### src/rtl/mcu_pkg.sv
// Shared MCU types for the interrupt/flag path.
package mcu_pkg;

   typedef enum logic [1:0] {
      IDLE,
      TAKE,
      ISR
   } int_state_t;

endpackage

### src/rtl/flag_reg.sv
// One-bit status flag with fixed write priority: restore > clr > set > ld > hold.
module flag_reg (
   input  logic clk,
   input  logic rst_n,
   input  logic i_restore,
   input  logic i_restore_val,
   input  logic i_clr,
   input  logic i_set,
   input  logic i_ld,
   input  logic i_d,
   output logic o_q
);

   logic r_q;
   logic w_q_nxt;

   always_comb begin
      w_q_nxt = r_q;
      if (i_restore) begin
         w_q_nxt = i_restore_val;
      end else if (i_clr) begin
         w_q_nxt = 1'b0;
      end else if (i_set) begin
         w_q_nxt = 1'b1;
      end else if (i_ld) begin
         w_q_nxt = i_d;
      end
   end

   always_ff @(posedge clk) begin
      if (!rst_n) begin
         r_q <= 1'b0;
      end else begin
         r_q <= w_q_nxt;
      end
   end

   assign o_q = r_q;

endmodule

### src/rtl/flag_int_ctrl.sv
// C/Z/I flags with shadow save on interrupt entry and restore on RETIE/RETID.
module flag_int_ctrl
   import mcu_pkg::*;
(
   input  logic clk,
   input  logic rst_n,
   input  logic c_in,
   input  logic z_in,
   input  logic flg_c_ld,
   input  logic flg_c_set,
   input  logic flg_c_clr,
   input  logic flg_z_ld,
   input  logic i_set,
   input  logic i_clr,
   input  logic boundary,
   input  logic int_req,
   input  logic retie,
   input  logic retid,
   output logic c_flag,
   output logic z_flag,
   output logic i_flag,
   output logic int_take,
   output logic in_isr
);

   int_state_t r_state;
   int_state_t w_state_nxt;

   logic r_i_flag;
   logic r_shadow_c;
   logic r_shadow_z;
   logic r_pending;
   logic r_req_prev;

   logic w_c;
   logic w_z;
   logic w_rise;
   logic w_take;
   logic w_restore;

   assign w_rise    = int_req & ~r_req_prev;
   assign w_take    = (r_state == IDLE) & r_pending & r_i_flag & boundary;
   assign w_restore = (r_state == ISR) & (retie | retid);

   always_comb begin
      w_state_nxt = r_state;
      unique case (r_state)
         IDLE:    if (w_take) w_state_nxt = TAKE;
         TAKE:    w_state_nxt = ISR;
         ISR:     if (retie | retid) w_state_nxt = IDLE;
         default: w_state_nxt = IDLE;
      endcase
   end

   always_ff @(posedge clk) begin
      if (!rst_n) begin
         r_state <= IDLE;
      end else begin
         r_state <= w_state_nxt;
      end
   end

   // A fresh rise in the take cycle must survive the clear.
   always_ff @(posedge clk) begin
      if (!rst_n) begin
         r_req_prev <= 1'b0;
         r_pending  <= 1'b0;
         r_shadow_c <= 1'b0;
         r_shadow_z <= 1'b0;
         r_i_flag   <= 1'b0;
      end else begin
         r_req_prev <= int_req;
         if (w_rise) begin
            r_pending <= 1'b1;
         end else if (w_take) begin
            r_pending <= 1'b0;
         end
         if (w_take) begin
            r_shadow_c <= w_c;
            r_shadow_z <= w_z;
         end
         if (w_take) begin
            r_i_flag <= 1'b0;
         end else if (w_restore) begin
            r_i_flag <= retie;
         end else if (i_clr) begin
            r_i_flag <= 1'b0;
         end else if (i_set) begin
            r_i_flag <= 1'b1;
         end
      end
   end

   flag_reg u_c_reg (
      .clk           (clk),
      .rst_n         (rst_n),
      .i_restore     (w_restore),
      .i_restore_val (r_shadow_c),
      .i_clr         (flg_c_clr),
      .i_set         (flg_c_set),
      .i_ld          (flg_c_ld),
      .i_d           (c_in),
      .o_q           (w_c)
   );

   flag_reg u_z_reg (
      .clk           (clk),
      .rst_n         (rst_n),
      .i_restore     (w_restore),
      .i_restore_val (r_shadow_z),
      .i_clr         (1'b0),
      .i_set         (1'b0),
      .i_ld          (flg_z_ld),
      .i_d           (z_in),
      .o_q           (w_z)
   );

   assign c_flag   = w_c;
   assign z_flag   = w_z;
   assign i_flag   = r_i_flag;
   assign int_take = (r_state == TAKE);
   assign in_isr   = (r_state != IDLE);

endmodule
### config.mk
export PLATFORM = ihp-sg13g2
export DESIGN_NAME = flag_int_ctrl
export DESIGN_NICKNAME = d
export VERILOG_FILES = /design/src/rtl/mcu_pkg.sv /design/src/rtl/flag_reg.sv /design/src/rtl/flag_int_ctrl.sv
export SDC_FILE = /design/constraint.sdc
export NUM_CORES = 1
export LEC_CHECK = 0
export BUFFER_PORTS_ARGS = -buffer_cell sg13g2_buf_4
export CAP_MARGIN = 10
export CORE_AREA = 20 20 83 86
export CTS_CLUSTER_SIZE = 5
export DETAILED_ROUTE_END_ITERATION = 8
export DIE_AREA = 0 0 103 106
export GPL_TIMING_DRIVEN = 0
export PLACE_DENSITY = 0.38
export SYNTH_ARGS = -nofsm -noshare
export SYNTH_HDL_FRONTEND = slang
export SYNTH_SLANG_ARGS = --single-unit
### constraint.sdc
create_clock -name clk -period 0.8 [get_ports clk]
set_input_delay 0.04 -clock clk [delete_from_list [all_inputs] [get_ports clk]]
set_output_delay 0.04 -clock clk [all_outputs]
set_load 0.1 [all_outputs]
==> results.md, run 1 <==
- Status: finished clean
- Avg Synthesized Cell Area: roughly 17 um2
- Finished Layout Cells: 81
- F_max: between 1 and 1.5 GHz
- Clock tree from TritonCTS: built
- Crit end category: flop
- Final WL: 1.77 mm
- Compound-Gate Fraction of Synth Area: a little over 9%
- FF+latch count, synth: 9
- CTS clk-pin slew, worst paths: 60 ps
- Kind of critical path: reg2reg
- DRT antenna net count: 0
- Most common cell in the netlist: dfrbpq_1
- Ratio of cells with drive above 1 in the final layout: a little under two fifths
- Hold_buf cts: 0
- Top_reg_cell synth: dfrbpq_1
- Max-fanout violation count: 0
- Metal3 WL: 809 um
- Mapped Area: 842 um2
- Filler cells: about 280
- Gpl congestion: 0.477
- Min Clock Period, post-route: just under 800 ps
- Via count: slightly below 400
- Relative slew margins: between 90 and 100%
- Max VDD drop: about 4200 uV
- Worst Path Max Fanout: 5
- # H-tree levels: 1
- Initial Util: between 20% and 30%
- Clock Sinks: 9
- Slew Limit Fails: 0
- WL Metal2: about 960 um
- Commonest cells in the netlist: 9 x dfrbpq_1, 5 x and2_1, 4 x o21ai_1
- Die W: between 100 and 150 um
- Fin crit share: 97.7%
- Unique cell type count in the Yosys netlist: 19
- Startpoint Class: flop
- MaxCap Viol Count: 0
- First-pass GRT wire length: 2.79 mm
- Worst EP arrival: roughly 830 ps
- Worst-Skew Late Latency: ~160 ps
- Final hold violation count: 0
- Top-area cell type share of the netlist area: ~52%
- Final Core Density: between 30 and 40%
- Die height: 106 um
- Top cells by area in the synthesized netlist: dfrbpq_1 52%, mux2_1 6.5%, and2_1 5.4%
- Die area: 10900 um2
- CTS Root Cell: buf_2
- WL Metal4: 0 um
- Total GRT Usage: under 10%
- Ant. Diodes: 0
- Layout Area Growth over Synthesis: 46.1%
- Synth area leader: dfrbpq_1
- Synthesis Warnings: 1
- Largest family of logic cells by synthesized area: simple AND/OR/NAND/NOR gates
- Sum Neg Setup Slack: 0 ps
- Longest Clk Path Bufs: 2
- Core area: ~3800 um2
- Design area: 1230 um2
- Power per cell area: between 700 and 800 nW/um2
- DRC: 0
- Num rows: 16
- WP data required: between 800 and 900 ps
- Via density: roughly 4.9
- Vias in the first global route: approximately 450
- Unrepaired setup endpoints after global routing: true
- Placed Area: about 1200 um2
- 1st-pass router iterations: 2
- Port Buffer Count: 18
- Post-Synthesis Cells: just under 50
- Total gr overflow: 0
- Final setup fails: 0
- Xor/xnor share of the synthesized area: 0%
- Worst-case clock skew: around 5.6 ps
- Leakage power: between 150 and 200 nW
- Simple-gate area share of the yosys netlist: around 29%
- Worst hold path class: in2reg
- Nets: 96
- Sequential-to-total area share from yosys stat: 52.4%
- I/O pin cnt: 19
- Initial antenna violation count: 0
- Worst Max-Slew Pin Slew: approximately 170 ps
- DR WL/cell: between 20 and 25 um
- Placed Instances: 75
- CTS buffer count: 3
- Tap cells: 0
- Multiplexer share of the synthesized area: under 10%
- Largest net degree at the start of global routing: 9
- First DRT Iteration DRCs: 14
## layer usage
metal / share of wire, % / track usage [%] / vias to the layer above
Metal2: 54 / 6.44 / 164
Metal4: 0 / 0 / 0
Metal1: - / - / 230
Metal3: 46 / 3.85 / 0
Metal5: 0 / 0 / -
## metrics by stage
stage	total power, mW	worst slack [ps]	hold slack [ps]
after floorplan	0.698	-102	127
after global placement	0.756	-14.5	198
after detailed placement	0.755	-3.00	208
after CTS	0.932	3.95	35.4
after global routing	0.965	-17.2	25.9
final	0.927	18.3	37.2
## cell usage in the layout (no fill, tap or decap)
master    netlist  layout
a21oi_1         3       3
a221oi_1        1       1
and2_1          5       5
buf_1           0       2
buf_2           0       3
buf_4           1      18
buf_8           0       1
dfrbpq_1        9       4
dfrbpq_2        0       5
inv_1           1       2
mux2_1          3       3
nand2_1         1       1
nand2b_1        2       2
nand3_1         2       2
nand3b_1        2       2
nor2_1          3       3
nor2_2          1       1
nor2b_1         3       2
nor2b_2         1       2
nor3_1          3       3
o21ai_1         4       4
or2_1           3       3
tiehi           1       9
## registers in the layout, summed over array words and instances, names as in the netlist
signal / cells
i_flag: 1
r_shadow_c: 1
u_z_reg.o_q: 1
r_shadow_z: 1
r_state: 2
u_c_reg.o_q: 1
r_pending: 1
r_req_prev: 1
## critical path, cell delays in order (launching register included)
cell and delay, ps:
dfrbpq_2 220, or2_1 110, buf_4 90, nor2_2 80, mux2_1 180
## final timing paths
path	start	endpoint	slack [ps]	cells after the start
setup reg to reg	r_state[1]	r_shadow_c	20	4
setup / recovery	r_state[1]	r_shadow_c	20	4
hold reg to reg	r_pending	r_pending	320	2
hold / removal	int_req	r_req_prev	40	2
## report_power, final
group | switching (mW) | internal, mW
clock network | 0.102 | 0.0784
logic | 0.0598 | 0.0574
registers | 0.00563 | 0.624
## kinds of logic (layout without fill, tap and decap cells)
kind of cell,after synthesis,after routing
simple gates,26,26
compound gates,8,8
flops,9,9
mux,3,3
buf+inv,2,26
other cells,1,9
## area by class of cell
cell class	instances	area [um2]	area share (%)
plain buffers	1	14.5	1.18
clock buffers	3	27.2	2.21
clock inverters	1	5.44	0.442
inverters	1	5.44	0.442
multi-input cells	37	377	30.7
flip-flops and latches	9	450	36.6
tie cells	9	65.3	5.31
repair buffers	20	285	23.2
## repair_timing
| item | CTS | global route |
|---|---|---|
| endpoints found under the hold margin | 0 | 0 |
| pin swaps | 0 | 2 |
| setup endpoints to repair | 3 | 3 |
| resized for setup | 2 | 1 |
| setup buffers | 0 | 2 |
Power figures use the tool's default switching activity.
==> run 2: changes to the inputs <==
PLACE_DENSITY = unset   (was 0.38)
==> run 2 against run 1 <==
Against the previous run:
- total power fell by 0.61%
- utilization unchanged
- sequential share of layout area stayed put
- global-route usage fell by 0.058 points
- combinational power barely moved
- clock power is 3% lower
- critical endpoint is now r_shadow_z
- highest routed layer unchanged
==> results.md, run 2 (synthesis gave the netlist of run 1 again) <==
- Die W: ~100 um
- DRC: 0
- Worst EP arrival: between 800 and 900 ps
- Max reg flops: 2
- Startpoint Class: flop
- Max-fanout violation count: 0
- Critical path destination: r_shadow_z
- Grt Metal2 use: 6.34%
- DP HPWL: between 1 and 1.5 mm
- Unrepaired setup endpoints after global routing: true
- Leakage power: 164 nW
- DRT antenna net count: 0
- Port Buffer Count: 18
- Final setup fails: 0
- Vias in the first global route: about 420
- Largest net degree at the start of global routing: 9
- Hold_buf cts: 0
- Final WL: between 1.5 and 2 mm
- CP max-delay cell: dfrbpq_2
- Initial Util: 22.3%
- Slew Limit Fails: 0
- Crit Reg-Reg Endpoint: r_shadow_z
- Min-Delay Path Depth: 2
- Crit path depth: 4
- Worst-case clock skew: 1.56 ps
- Clock Sinks: 9
- Min Clock Period, post-route: 784 ps
- Core area: roughly 3800 um2
- Crit path largest cell delay: roughly 210 ps
- CTS buffer count: 3
- DR WL/cell: ~21 um
- Setup slack, reg-to-reg: approximately 16 ps
- F_max: roughly 1.3 GHz
- Crit end category: flop
- Final Core Density: around 33%
- Nets: 96
- Worst Max-Slew Pin Slew: 139 ps
- WP data required: 840 ps
- Die area: 10900 um2
- Via density: roughly 4.8
- Worst-Skew Late Latency: 150 ps
- CTS Root Cell: buf_2
- 1st-pass router iterations: 3
- CTS clk-pin slew, worst paths: roughly 60 ps
- Kind of critical path: reg2reg
- Reg2reg path depth: 4
- Global Route Metal3 Usage: ~3.7%
- Via count: ~400
- Worst hold path class: in2reg
- Hold WS: roughly 32 ps
- CP top delay family: flip-flops
- Total GRT Usage: about 2.4%
- I/O pin cnt: 19
- Setup crit start: r_state[0]
- # H-tree levels: 1
- Worst Path Max Fanout: 5
- Final hold violation count: 0
- Ratio of cells with drive above 1 in the final layout: a little under two fifths
- Most frequent cells in the layout: 18 x buf_4, 9 x tiehi, 5 x and2_1, 5 x dfrbpq_2
- Initial antenna violation count: 0
- Worst-path cell chain: or2_1 > buf_4 > nor2_2 > mux2_1
- Clock tree from TritonCTS: built
- Bufs and invs on worst path: 1
- Max VDD drop: around 3600 uV
- Metal4 global-route usage: 0%
- Total gr overflow: 0
- Reg with most FFs: r_state
- Gpl congestion: between 0.4 and 0.5
- Die height: about 110 um
- GRT Max-Usage Layer: Metal2
- Ant. Diodes: 0
- Fin crit share: 98.1%
- Status: finished clean
- Power per cell area: ~750 nW/um2
- Layout Area Growth over Synthesis: 46.1%
- Relative slew margins: a little over nine tenths
- Worst r2r src: r_state[0]
- First DRT Iteration DRCs: 16
- Commonest non-fill, non-tap cell in the layout: buf_4
- Num rows: 16
- Tap cells: 0
- MaxCap Viol Count: 0
- First-pass GRT wire length: between 2 and 3 mm
- Longest Clk Path Bufs: 2
-- run 2: through the flow --
stage	instance area, um2	setup TNS [ps]	setup slack (ps)	cells	total power [mW]
after floorplan	909	-300	-102	57	0.698
after global placement	1170	0	8.05	75	0.753
after detailed placement	1170	0	5.76	75	0.755
after CTS	1200	0	8.00	79	0.925
after global routing	1230	-7.32	-5.04	81	0.956
final	1230	0	15.6	81	0.922
-- run 2: repair_timing --
| action | in CTS | in global routing |
|---|---|---|
| gates cloned | 0 | 0 |
| hold endpoints to repair | 0 | 0 |
| resized for setup | 1 | 2 |
| pin swaps | 0 | 3 |
| setup endpoints to repair | 3 | 3 |
| setup buffers | 0 | 2 |
-- run 2: final cells by class --
cell class	count	area (um2)
plain buffers	1	14.5
clock buffers	3	27.2
clock inverters	1	5.44
fillers	265	2540
inverters	1	5.44
multi-input cells	37	377
flip-flops and latches	9	450
tie cells	9	65.3
repair buffers	20	285
-- run 2: power breakdown --
group / internal (mW) / switching, mW
logic: 0.0568 / 0.0598
registers: 0.624 / 0.00525
clock network: 0.0782 / 0.0970
total: 0.759 / 0.162
-- run 2: worst min-delay path by stage --
stage	slack, ps	startpoint	end
floorplan	130	int_req	r_req_prev
global placement	200	int_req	r_req_prev
detailed placement	200	int_req	r_req_prev
CTS	30	int_req	r_req_prev
global route	20	int_req	r_req_prev
finish	30	int_req	r_req_prev
-- run 2: worst reg2reg max path, delay by kind of cell (launching register included) --
family                 cells  stage delay (ps)
and+or+nand+nor            2              190
buffers and inverters      1               90
DFF                        1              210
muxes                      1              180
-- run 2: layer usage --
| metal | routed length, um | vias to the layer above |
|---|---|---|
| Metal1 | - | 228 |
| Metal2 | 980 | 161 |
| Metal3 | 709 | 0 |
| Metal4 | 0 | 0 |
| Metal5 | 0 | - |
==> run 3: changes to the inputs <==
ABC_AREA = 1   (was unset)
==> run 3 against run 2 <==
Against the previous run:
- global-route usage shrank 0.058 points
- wire length shrank 6.4%
- utilization shrank 0.24 points
- flip-flop and latch count is the same
- sequential power is essentially flat
- cell area shrank 0.74%
- area after synthesis grew 3.2%
- largest power group unchanged
- non-clock buffer count shrank 2
- die area is the same
- critical path depth shrank 1
==> results.md, run 3 <==
- Status: finished clean
- # H-tree levels: 1
- 1st-pass router iterations: 2
- Kind of critical path: reg2out
- Bufs and invs on worst path: 2
- Total GRT Usage: between 2 and 2.5%
- Hold_buf cts: 0
- Postcts setup bufs: 0
- Largest family of logic cells by synthesized area: simple AND/OR/NAND/NOR gates
- Final WL: roughly 1.6 mm
- Worst hold path class: in2reg
- Max reg flops: 2
- Num rows: 16
- Ratio of cells with drive above 1 in the final layout: 35.6%
- Min Clock Period, post-route: a little over 700 ps
- Die W: about 100 um
- Most common cell in the netlist: nand2_1
- Vias in the first global route: 445
- Port Buffer Count: 17
- Metal3 WL: about 700 um
- Final hold violation count: 0
- Fin crit share: approximately nine tenths
- Final Core Density: between 30 and 40%
- Worst Path Max Fanout: 4
- Via density: 4.46
- DR WL/cell: 17.6 um
- WL Metal4: ~13 um
- Top-area cell type share of the netlist area: between 50% and 60%
- Die area: between 10000 and 15000 um2
- Longest Clk Path Bufs: 2
- Commonest cells in the netlist: 13 x nand2_1, 9 x dfrbpq_1, 7 x inv_1
- Worst-case clock skew: between 5 and 6 ps
- PostCTS Resize Cnt: 0
- Layout Area Growth over Synthesis: 40.5%
- Startpoint Class: flop
- Power per cell area: about 760 nW/um2
- Tap cells: 0
- Synthesis Warnings: 1
- Multiplexer share of the synthesized area: 0%
- Initial Util: 23.0%
- Clock Sinks: 9
- Clock tree from TritonCTS: built
- Final setup fails: 0
- Core area: between 3000 and 4000 um2
- Xor/xnor share of the synthesized area: 0%
- DP HPWL: around 1.4 mm
- Max-fanout violation count: 0
- First-pass GRT wire length: approximately 2.6 mm
- Simple-gate area share of the yosys netlist: approximately 34%
- Most frequent cells in the layout: 17 x buf_4, 13 x nand2_1, 9 x tiehi
- First DRT Iteration DRCs: 14
- CTS clk-pin slew, worst paths: 60 ps
- Mapped Area: a little under 900 um2
- Worst Max-Slew Pin Slew: 137 ps
- Initial antenna violation count: 0
- Commonest non-fill, non-tap cell in the layout: buf_4
- Crit path largest cell delay: ~220 ps
- Worst-path cell chain: nor2_2 > inv_1 > buf_4
- Crit end category: output port
- DRT antenna net count: 0
- CTS buffer count: 3
- Relative slew margins: a little over nine tenths
- Post-Place Worst Slack: between 100 and 150 ps
- Worst-Skew Late Latency: around 160 ps
- Die height: 106 um
- Leakage power: ~160 nW
- Gpl congestion: slightly below 0.5
- Top_reg_cell synth: dfrbpq_1
- WP data required: approximately 760 ps
- Compound-Gate Fraction of Synth Area: 5.22%
- Worst EP arrival: between 600 and 700 ps
- Worst Slack Setup Final: between 80 and 90 ps
- Reg with most FFs: r_state
- DRC: 0
- I/O pin cnt: 19
- F_max: between 1 and 1.5 GHz
- Largest net degree at the start of global routing: 9
- Slew Limit Fails: 0
- Max VDD drop: around 5700 uV
- MaxCap Viol Count: 0
- Avg Synthesized Cell Area: about 14 um2
- CTS Root Cell: buf_2
- Nets: roughly 110
- Synth area leader: dfrbpq_1
- Via count: approximately 400
- Unique cell type count in the Yosys netlist: 15
- CP max-delay cell: dfrbpq_1
- Total gr overflow: 0
- FF+latch count, synth: 9
- Unrepaired setup endpoints after global routing: false
- Top cells by area in the synthesized netlist: dfrbpq_1 51%, nand2_1 11%, nor2_1 5.0%
- Ant. Diodes: 0
- CP top delay family: flip-flops
- WL Metal2: slightly below 900 um
- Post-Synthesis Cells: 60
- Sequential-to-total area share from yosys stat: roughly 51%
==> run 3: kinds of logic after synthesis <==
logic type | count (synthesis)
other | 1
buffers and inverters | 10
DFF | 9
and+or+nand+nor | 35
AOI/OAI and AO/OA | 5
==> run 3: report_power, final <==
group	internal (mW)	total (mW)	switching, mW
registers	0.626	0.633	0.00709
logic	0.0563	0.120	0.0633
clock network	0.0781	0.170	0.0919
total	0.760	0.923	0.162
==> run 3: metal layers <==
layer,vias up,share of wire [%],track usage [%]
Metal2,154,56,5.70
Metal1,242,-,-
Metal4,0,0.82,0
Metal3,5,43,3.98
Metal5,-,0,0
==> run 3: worst paths after layout <==
kind,from,to,slack (ps),cells past startpoint
worst max-delay path,r_state[1],in_isr,80,3
worst min-delay path,int_req,r_req_prev,30,3
worst max register to register,r_state[1],i_flag,130,5
worst min register to register,r_shadow_z,r_shadow_z,300,2
==> run 3: through the flow <==
step	total power [mW]	cell area (um2)	hold slack, ps	TNS (ps)	cells
6_report	0.923	1220	32.9	0	90
3_3_place_gp	0.760	1180	197	0	85
5_1_grt	0.961	1220	41.1	0	90
2_1_floorplan	0.710	934	129	-36.0	68
4_1_cts	0.930	1220	27.9	0	90
3_5_place_dp	0.763	1190	201	0	86
==> run 3: area by class of cell <==
cell class,count,area (um2)
Tie cell,9,65.3
Sequential cell,9,445
Fill cell,260,2550
Clock buffer,3,27.2
Clock inverter,1,5.44
Buffer,1,23.6
Timing Repair Buffer,18,254
Multi-Input combinational cell,40,348
Inverter,9,52.6
==> run 3: worst register-to-register path, delay by kind of cell, from the launching register on <==
family / cells / stage delay [ps]
AO/OA/AOI/OAI: 1 / 50
buffers and inverters: 1 / 60
AND/OR/NAND/NOR: 3 / 230
flip-flops: 1 / 230
